==> src/rtl/stopwatch_pkg.sv <==
// Shared definitions for the MM:SS stopwatch: FSM encodings, default clock rate and the
// debounce-length helper.
package stopwatch_pkg;

  // Default main clock; the display scanner derives its refresh rate from this as well.
  localparam int unsigned CLK_HZ_DEFAULT = 50_000_000;

  // Encodings are exported on the status LEDs, so they are fixed.
  typedef enum logic [1:0] {
    ST_IDLE  = 2'b00,
    ST_RUN   = 2'b01,
    ST_PAUSE = 2'b10
  } sw_state_e;

  // Clock cycles a button level must stay stable before it is accepted.
  function automatic int unsigned deb_cycles(input int unsigned clk_hz,
                                             input int unsigned debounce_ms);
    return clk_hz / 1000 * debounce_ms;
  endfunction

endpackage

==> src/rtl/btn_debounce.sv <==
// Debouncer for one raw push-button: 2-FF synchronizer, stability counter, and a one-cycle
// pulse on each accepted press. Releases produce no pulse.
module btn_debounce #(
  parameter int unsigned DEB_CYCLES = 10
) (
  input  logic clk,
  input  logic rst_n,
  input  logic btn,
  output logic press
);

  localparam int unsigned CW = (DEB_CYCLES > 1) ? $clog2(DEB_CYCLES) : 1;
  localparam logic [CW-1:0] CNT_LAST = CW'(DEB_CYCLES - 1);

  logic [1:0]    sync_q;
  logic [CW-1:0] cnt_q, cnt_d;
  logic          level_q, level_d;
  logic          level_prev_q;
  logic          press_q;

  // Count consecutive synchronized samples that disagree with the accepted level; the
  // DEB_CYCLES-th such sample flips the level. Any agreeing sample restarts the count.
  always_comb begin
    cnt_d   = '0;
    level_d = level_q;
    if (sync_q[1] != level_q) begin
      if (cnt_q == CNT_LAST) begin
        level_d = sync_q[1];
      end else begin
        cnt_d = cnt_q + CW'(1);
      end
    end
  end

  // Synchronizer, debounce state and registered rising-edge pulse.
  always_ff @(posedge clk or negedge rst_n) begin
    if (!rst_n) begin
      sync_q       <= 2'b00;
      cnt_q        <= '0;
      level_q      <= 1'b0;
      level_prev_q <= 1'b0;
      press_q      <= 1'b0;
    end else begin
      sync_q       <= {sync_q[0], btn};
      cnt_q        <= cnt_d;
      level_q      <= level_d;
      level_prev_q <= level_q;
      press_q      <= level_q & ~level_prev_q;
    end
  end

  assign press = press_q;

endmodule

==> src/rtl/stopwatch_ctrl.sv <==
// Stopwatch control sequencer: debounces start/pause/lap, runs the IDLE/RUN/PAUSE FSM and
// the 1 Hz prescaler, and drives counter clear, second tick, lap capture and display select.
module stopwatch_ctrl
  import stopwatch_pkg::*;
#(
  parameter int unsigned CLK_HZ      = CLK_HZ_DEFAULT,
  parameter int unsigned DEBOUNCE_MS = 20
) (
  input  logic       clk,
  input  logic       rst_n,
  input  logic       btn_start,
  input  logic       btn_pause,
  input  logic       btn_lap,
  output logic       cnt_clr,
  output logic       sec_tick,
  output logic       lap_latch,
  output logic       disp_sel,
  output logic [1:0] state
);

  localparam int unsigned DEB_CYCLES = deb_cycles(CLK_HZ, DEBOUNCE_MS);
  localparam int unsigned PW = (CLK_HZ > 1) ? $clog2(CLK_HZ) : 1;
  localparam logic [PW-1:0] PRE_LAST = PW'(CLK_HZ - 1);

  logic      start_ev, pause_ev, lap_ev;
  sw_state_e state_q;
  logic [PW-1:0] pre_q;

  btn_debounce #(.DEB_CYCLES(DEB_CYCLES)) u_deb_start (
    .clk   (clk),
    .rst_n (rst_n),
    .btn   (btn_start),
    .press (start_ev)
  );

  btn_debounce #(.DEB_CYCLES(DEB_CYCLES)) u_deb_pause (
    .clk   (clk),
    .rst_n (rst_n),
    .btn   (btn_pause),
    .press (pause_ev)
  );

  btn_debounce #(.DEB_CYCLES(DEB_CYCLES)) u_deb_lap (
    .clk   (clk),
    .rst_n (rst_n),
    .btn   (btn_lap),
    .press (lap_ev)
  );

  // FSM, prescaler and registered output pulses. Event priority is start > pause > lap.
  always_ff @(posedge clk or negedge rst_n) begin
    if (!rst_n) begin
      state_q   <= ST_IDLE;
      pre_q     <= '0;
      cnt_clr   <= 1'b0;
      sec_tick  <= 1'b0;
      lap_latch <= 1'b0;
      disp_sel  <= 1'b0;
    end else begin
      cnt_clr   <= 1'b0;
      sec_tick  <= 1'b0;
      lap_latch <= 1'b0;

      // Prescaler only advances in RUN; PAUSE holds it so the fractional second survives.
      if (state_q == ST_RUN) begin
        if (pre_q == PRE_LAST) begin
          pre_q    <= '0;
          sec_tick <= 1'b1;
        end else begin
          pre_q <= pre_q + PW'(1);
        end
      end

      unique case (state_q)
        ST_IDLE: begin
          if (start_ev) begin
            state_q <= ST_RUN;
            cnt_clr <= 1'b1;
          end
        end
        ST_RUN: begin
          if (start_ev) begin
            cnt_clr <= 1'b1;
          end else if (pause_ev) begin
            state_q <= ST_PAUSE;
          end else if (lap_ev) begin
            if (!disp_sel) begin
              lap_latch <= 1'b1;
            end
            disp_sel <= ~disp_sel;
          end
        end
        ST_PAUSE: begin
          if (start_ev) begin
            state_q <= ST_IDLE;
            cnt_clr <= 1'b1;
          end else if (pause_ev) begin
            state_q <= ST_RUN;
          end else if (lap_ev && disp_sel) begin
            disp_sel <= 1'b0;
          end
        end
        default: state_q <= ST_IDLE;
      endcase

      // A start press clears in every state; the clear wins over a coinciding tick.
      if (start_ev) begin
        pre_q    <= '0;
        sec_tick <= 1'b0;
        disp_sel <= 1'b0;
      end
    end
  end

  assign state = state_q;

endmodule

==> config.mk <==
export PLATFORM = ihp-sg13g2
export DESIGN_NAME = stopwatch_ctrl
export DESIGN_NICKNAME = d
export VERILOG_FILES = /design/src/rtl/stopwatch_pkg.sv /design/src/rtl/btn_debounce.sv /design/src/rtl/stopwatch_ctrl.sv
export SDC_FILE = /design/constraint.sdc
export NUM_CORES = 1
export LEC_CHECK = 0
export ABC_AREA = 1
export BUFFER_PORTS_ARGS = -buffer_cell sg13g2_buf_4
export CAP_MARGIN = 20
export CORE_MARGIN = 22
export CORE_UTILIZATION = 50
export CTS_CLUSTER_SIZE = 5
export DETAILED_ROUTE_END_ITERATION = 8
export PLACE_DENSITY = 0.69
export SYNTH_ARGS = -nofsm -noshare
export SYNTH_HDL_FRONTEND = slang
export SYNTH_SLANG_ARGS = --single-unit
==> constraint.sdc <==
create_clock -name clk -period 2.3 [get_ports clk]
set_clock_uncertainty 0.15 [all_clocks]
set_input_delay 0.23 -clock clk [delete_from_list [all_inputs] [get_ports clk]]
set_output_delay 0.23 -clock clk [all_outputs]
set_load 0.005 [all_outputs]
==> results of run 1 <==
==> through the flow <==
step | power (uW) | util | cell area [um^2]
floorplan | 2575 | - | 8867
global placement | 2612 | 0.5186 | 9123
detailed placement | 2614 | 0.5186 | 9123
CTS | 3571 | 0.5462 | 9607
global route | 3634 | 0.5474 | 9629
finish | 3545 | 0.5474 | 9629
==> worst register-to-register path: stages, from the launching register on <==
cell	delay, ns
dfrbpq_1	0.19
nand2_1	0.09
nor2_1	0.11
nand4_1	0.22
nor3_2	0.18
nand3_1	0.19
nor3_2	0.15
nand3_1	0.23
nor3_2	0.17
nand3_1	0.10
nand2_1	0.06
nand2_1	0.06
nand2_1	0.04
==> layout by cell type, fill, tap and decap left out <==
cell / count
nor3_2: 15
buf_2: 1
nor2_1: 98
and2_1: 5
nand2b_1: 5
buf_1: 27
buf_4: 11
dfrbpq_1: 107
a221oi_1: 3
a21oi_1: 11
xor2_1: 4
o21ai_1: 16
dlygate4sd3_1: 4
nand4_1: 11
mux2_1: 3
buf_8: 16
nor4_1: 5
a22oi_1: 4
inv_1: 97
nor2b_1: 4
nand3_1: 25
a21o_1: 4
nor3_1: 75
nand2_1: 54
==> what timing repair did <==
item / 4_1_cts / 5_1_grt
endpoints found under the setup margin: 0 / 2
hold buffers: 4 / 0
hold endpoints to repair: 6 / 0
setup buffers: 0 / 3
==> flip-flops by register name, indices dropped and copies added, names as in the netlist, 2 cells and up <==
signal	flops
pre_q	26
u_deb_pause.cnt_q	20
state	2
u_deb_start.cnt_q	20
u_deb_start.sync_q	2
u_deb_lap.sync_q	2
u_deb_lap.cnt_q	20
u_deb_pause.sync_q	2
==> area by class of cell <==
type / count / area, um^2
Clock buffer: 17 / 391.9
Clock inverter: 5 / 27.22
Fill cell: 961 / 7962
Inverter: 92 / 500.8
Multi-Input combinational cell: 342 / 3052
Sequential cell: 107 / 5242
Timing Repair Buffer: 42 / 415.5
==> cell families after synthesis <==
kind of cell / share of synthesized area
simple gates: 0.2883
flops: 0.5912
buf+inv: 0.06466
compound gates: 0.04316
xor+xnor: 0.006548
mux: 0.006139
==> final timing paths <==
kind                                             from  slack, ns  cells past startpoint                    end
worst min register to register  u_deb_pause.sync_q[0]       0.05                      0  u_deb_pause.sync_q[1]
worst min-delay path            u_deb_pause.sync_q[0]       0.05                      0  u_deb_pause.sync_q[1]
worst max register to register               pre_q[0]       0.24                     12              pre_q[25]
worst max-delay path                         pre_q[0]       0.24                     12              pre_q[25]
min in group asynchronous                       rst_n       0.33                      2   u_deb_start.cnt_q[7]
max in group asynchronous                       rst_n       1.06                      5              pre_q[17]
==> power groups by stage <==
stage               Sequential, uW  Clock, uW  Combinational (uW)
finish                        2530        956                57.2
global route                  2530       1040                64.7
CTS                           2530        982                58.7
detailed placement            2560          0                54.0
global placement              2560          0                53.0
floorplan                     2560          0                15.4
==> layer usage <==
layer	wire (um)	vias up	global-route usage
Metal1	-	1979	-
Metal2	6484	1620	0.1381
Metal3	5129	58	0.08610
Metal4	285	0	0.002045
Metal5	0	-	0
==> reports/metrics.csv, run 1 <==
stage,metric,value,unit
status,status,finished with violations,
status,failing checks,max-fanout violations,
floorplanning,Die Y-Extent,177.2,um
power,pwr dens,368.1,nW/um^2
worst_setup_path,Buf/Inv on CP,0,
synthesis,syn avg cell area,16.09,um^2
worst_setup_path,Worst Setup Start Kind,register,
worst_setup_path,critical path data arrival time,2.13,ns
clocking,TritonCTS Buffers,17,
global_route,total congestion overflow,0,
power,Clk pwr share,0.270,
worst_setup_path,CP max stage delay,0.23,ns
timing,Pins Over Slew Limit,0,
timing,post-route minimum period,2.060,ns
synthesis,"Top FF cell, synth",dfrbpq_1,
timing,worst rel slew slack,0.8899,
synthesis,Syn. warnings,1,
worst_setup_path,slowest CP cell,nand3_1,
synthesis,most common library cells after synthesis,"107 x dfrbpq_1, 98 x nor2_1, 92 x inv_1",
worst_setup_path,CP endpoint kind,register,
clocking,Worst-path clk slew,0.04,ns
worst_setup_path,worst-path maximum fanout,5,
synthesis,Mapped Area,8867,um^2
finish,ratio of cells with drive above 1 in the final layout,0.07107,
clocking,Sink Count,107,
finish,# diodes,0,
power,Net Sw Frac,0.1326,
drt,Detail Route Antenna Nets,0,
timing,Tightest Pin Transition,0.2762,ns
placed_design,PortBufs,10,
timing,RSZ-0062 raised after global routing,no,
drt,Routed Wire Length,11900,um
power,Comb power frac,0.016,
min_path,worst hold path class,register to register,
timing,Final Hold Vio Count,0,
clocking,CTS resizes,0,
floorplanning,IO Pins,11,
synthesis,area share of the largest cell type after synthesis,0.5912,
floorplanning,Die ar.,31390,um^2
worst_setup_path,family with the most delay on the worst path,simple AND/OR/NAND/NOR gates,
clocking,latest clock arrival within the worst-skew pair,0.33,ns
finish,Final #Nets,607,
global_route,overall routing resource usage,0.05495,
floorplanning,Core Region,17590,um^2
worst_setup_path,most used cell along the critical path,nand2_1,
synthesis,Post-Syn Nets,556,
placed_design,placed cells,576,
drt,DRT iter0 DRCs,179,
timing,setup TNS,0,ns
floorplanning,standard-cell rows,35,
clocking,Max clock buf depth,2,
drt,detailed-router iteration count before antenna repair,4,
power,Max VDD drop,3755,uV
floorplanning,Die Width,177.2,um
placed_design,dpl ws,0.2268,ns
synthesis,Synth Instances,551,
clocking,H-Tree Depth,4,
job,max cap viols,0,
finish,Syn-to-layout area delta,8.594,%
worst_setup_path,CP Class,register to register,
synthesis,"FF+latch count, synth",107,
timing,Hold Slack,0.04544,ns
floorplanning,Starting Density,0.5041,
power,switching component of the power,470.0,uW
timing,setup violators final,0,
drt,drt drc,0,
synthesis,Yosys top cell by area,dfrbpq_1,
placed_design,Detailed Place HPWL,8890,um
drt,Vias per Instance,6.045,
drt,drt wl/cell,19.67,um
power,Flop pwr share,0.714,
global_route,largest net degree at the start of global routing,17,
synthesis,top-count cell post-synth,dfrbpq_1,
timing,FMAX,485.5,MHz
global_route,initial antenna violation count,0,
drt,vias,3657,
power,Lkg Pwr,0.5380,uW
global_route,vias in the first global route,3708,
clocking,CTS tree,built,
power,Int Pwr,3074,uW
timing,"Period Utilization, post-route",0.8956,
synthesis,post-synth cell types,20,
clocking,Clock Tree Root,buf_4,
global_route,global-route wire length before repair,20720,um
worst_setup_path,WP data required,2.37,ns
synthesis,Area contributors post-synth,"dfrbpq_1 59%, nor2_1 8.0%, nor3_1 7.7%, inv_1 5.6%, nand2_1 4.4%",
finish,Final Non-Filler Cells,605,
timing,worst setup margin,0.2401,ns
floorplanning,Tap Count,0,
placed_design,gpl congestion,0.4656,
timing,max-fanout violation count,1,
worst_setup_path,crit path cell chain,nand2_1 -> nor2_1 -> nand4_1 -> nor3_2 -> nand3_1 -> nor3_2 -> nand3_1 -> nor3_2 -> nand3_1 -> nand2_1 -> nand2_1 -> nand2_1,
synthesis,sequential area share after synthesis,0.5912,
Note: power is estimated with default switching activity, not from simulation.
==> inputs of run 2 (changes only) <==
- PLACE_DENSITY: 0.69 -> default
- PLACE_DENSITY_LB_ADDON: default -> 0.1
==> run 2 against run 1 <==
  * The flow still finishes with violations (max-fanout violations)
  * Setup slack better by 0.063 ns
  * Sequential power hardly changed
  * First-iteration DRC count is 22% lower
  * Clock-buffer cell count stayed put
  * Global-route usage is 0.19 points higher
  * Critical path depth stayed put
  * Combinational power hardly changed
  * Worst hold slack better by 0.0017 ns
  * Die area stayed put
  * Highest routed layer unchanged
==> reports/metrics.csv, run 2 (synthesis results as in run 1) <==
stage,metric,value,unit
finish,"Most flops, register",pre_q,
drt,Detail Route Antenna Nets,0,
finish,"commonest cells after routing, fill and taps aside","107 x dfrbpq_1, 98 x nor2_1, 97 x inv_1",
worst_setup_path,WP data required,2.36,ns
timing,worst rel slew slack,0.8904,
worst_setup_path,slowest CP cell,dfrbpq_1,
global_route,initial antenna violation count,0,
worst_setup_path,worst flop-to-flop path startpoint,u_deb_pause.cnt_q[0],
timing,Final Hold Vio Count,0,
floorplanning,Starting Density,0.5041,
placed_design,gpl congestion,0.4697,
floorplanning,Tap Count,0,
worst_setup_path,crit path cell chain,nand3_1 -> nor3_2 -> nand3_1 -> nor3_2 -> nand3_1 -> nor3_2 -> nand3_1 -> nor3_2 -> nand2_1 -> nand2_1 -> nand2_1 -> nor2_1,
worst_setup_path,CP max stage delay,0.21,ns
timing,"Period Utilization, post-route",0.8683,
drt,Vias per Instance,6.000,
timing,max-fanout violation count,1,
placed_design,placed cells,574,
min_path,worst hold path class,register to register,
floorplanning,IO Pins,11,
status,failing checks,max-fanout violations,
placed_design,Detailed Place HPWL,9084,um
finish,Final #Nets,602,
clocking,CTS tree,built,
finish,Syn-to-layout area delta,8.185,%
worst_setup_path,CP endpoint,u_deb_pause.cnt_q[19],
drt,DRT iter0 DRCs,139,
job,max cap viols,0,
floorplanning,Die ar.,31390,um^2
timing,post-route minimum period,1.997,ns
worst_setup_path,worst-path maximum fanout,5,
floorplanning,Core Region,17590,um^2
finish,Final Non-Filler Cells,600,
power,Lkg Pwr,0.5383,uW
power,pwr dens,370.0,nW/um^2
timing,Hold Slack,0.04718,ns
clocking,Sink Count,107,
timing,setup violators final,0,
timing,RSZ-0062 raised after global routing,no,
global_route,global-route wire length before repair,21120,um
drt,vias,3600,
drt,drt drc,0,
finish,"commonest non-fill, non-tap cell in the layout",dfrbpq_1,
global_route,total congestion overflow,0,
drt,drt wl/cell,20.29,um
global_route,overall routing resource usage,0.05685,
worst_setup_path,reg2reg end,u_deb_pause.cnt_q[19],
worst_setup_path,Worst Reg-to-Reg Cells,12,
status,status,finished with violations,
clocking,CTS resizes,0,
timing,Tightest Pin Transition,0.2748,ns
worst_setup_path,Worst Setup Start Kind,register,
worst_setup_path,Crit. Startpoint,u_deb_pause.cnt_q[0],
worst_setup_path,critical path data arrival time,2.06,ns
drt,Routed Wire Length,12180,um
floorplanning,Die Width,177.2,um
floorplanning,Die Y-Extent,177.2,um
worst_setup_path,CP endpoint kind,register,
power,Max VDD drop,6026,uV
clocking,Max clock buf depth,2,
clocking,latest clock arrival within the worst-skew pair,0.34,ns
global_route,vias in the first global route,3755,
clocking,Worst-path clk slew,0.04,ns
finish,# diodes,0,
finish,max reg flops,26,
clocking,Clock Tree Root,buf_4,
timing,FMAX,500.7,MHz
placed_design,PortBufs,10,
global_route,largest net degree at the start of global routing,17,
timing,Pins Over Slew Limit,0,
min_path,Hold Startpoint,u_deb_pause.sync_q[0],
worst_setup_path,flop-to-flop setup slack,0.30,ns
worst_setup_path,CP Class,register to register,
timing,setup TNS,0,ns
finish,fin util,0.5453,
floorplanning,standard-cell rows,35,
finish,ratio of cells with drive above 1 in the final layout,0.07167,
clocking,TritonCTS Buffers,17,
clocking,H-Tree Depth,4,
drt,detailed-router iteration count before antenna repair,4,
==> run 2: changes by cell type in the layout (fill, tap and decap cells not counted), sizes merged <==
cell | previous run | this run
buf | 55 | 50
==> run 2: metal layers <==
metal / vias to the layer above / wire, um / global-route usage
Metal4: 0 / 73 / 0
Metal5: - / 0 / 0
Metal3: 24 / 5341 / 0.09067
Metal1: 1972 / - / -
Metal2: 1604 / 6759 / 0.1429
==> run 2: power breakdown <==
| part | internal, uW | switching, uW |
|---|---|---|
| clock network | 532 | 428 |
| logic | 17.3 | 40.1 |
| registers | 2520 | 6.01 |
| total | 3070 | 475 |
==> run 2: worst max-delay path: cells and delay by family (launching register included) <==
| family | cells | cell delay [ns] |
|---|---|---|
| DFF | 1 | 0.21 |
| and+or+nand+nor | 12 | 1.52 |
==> run 2: how the worst min path moves through the flow <==
stage	end	slack, ns	depth (start not counted)
finish	u_deb_pause.sync_q[1]	0.05	0
global route	u_deb_pause.sync_q[1]	0.05	0
CTS	u_deb_pause.sync_q[1]	0.05	0
detailed placement	u_deb_pause.sync_q[1]	0.04	0
global placement	u_deb_pause.sync_q[1]	0.04	0
floorplan	u_deb_lap.sync_q[1]	0.03	0
==> run 2: final cells by class <==
type                    instances  area [um^2]
fillers                       971         7998
flip-flops and latches        107         5242
multi-input cells             342         3052
clock inverters                 5        27.22
inverters                      92        500.8
repair buffers                 37        379.2
clock buffers                  17        391.9
==> run 2: timing repair <==
action	CTS	global route
hold buffers	4	0
endpoints found under the hold margin	4	0
setup buffers	0	0
setup endpoints to repair	0	0
==> run 2: metrics by stage <==
stage / total power [uW] / setup slack [ns] / cell area [um^2]
5_1_grt: 3644 / 0.05850 / 9593
4_1_cts: 3576 / 0.3025 / 9593
6_report: 3549 / 0.3029 / 9593
3_3_place_gp: 2612 / 0.3503 / 9108
3_5_place_dp: 2614 / 0.3112 / 9108
2_1_floorplan: 2575 / 0.5714 / 8867
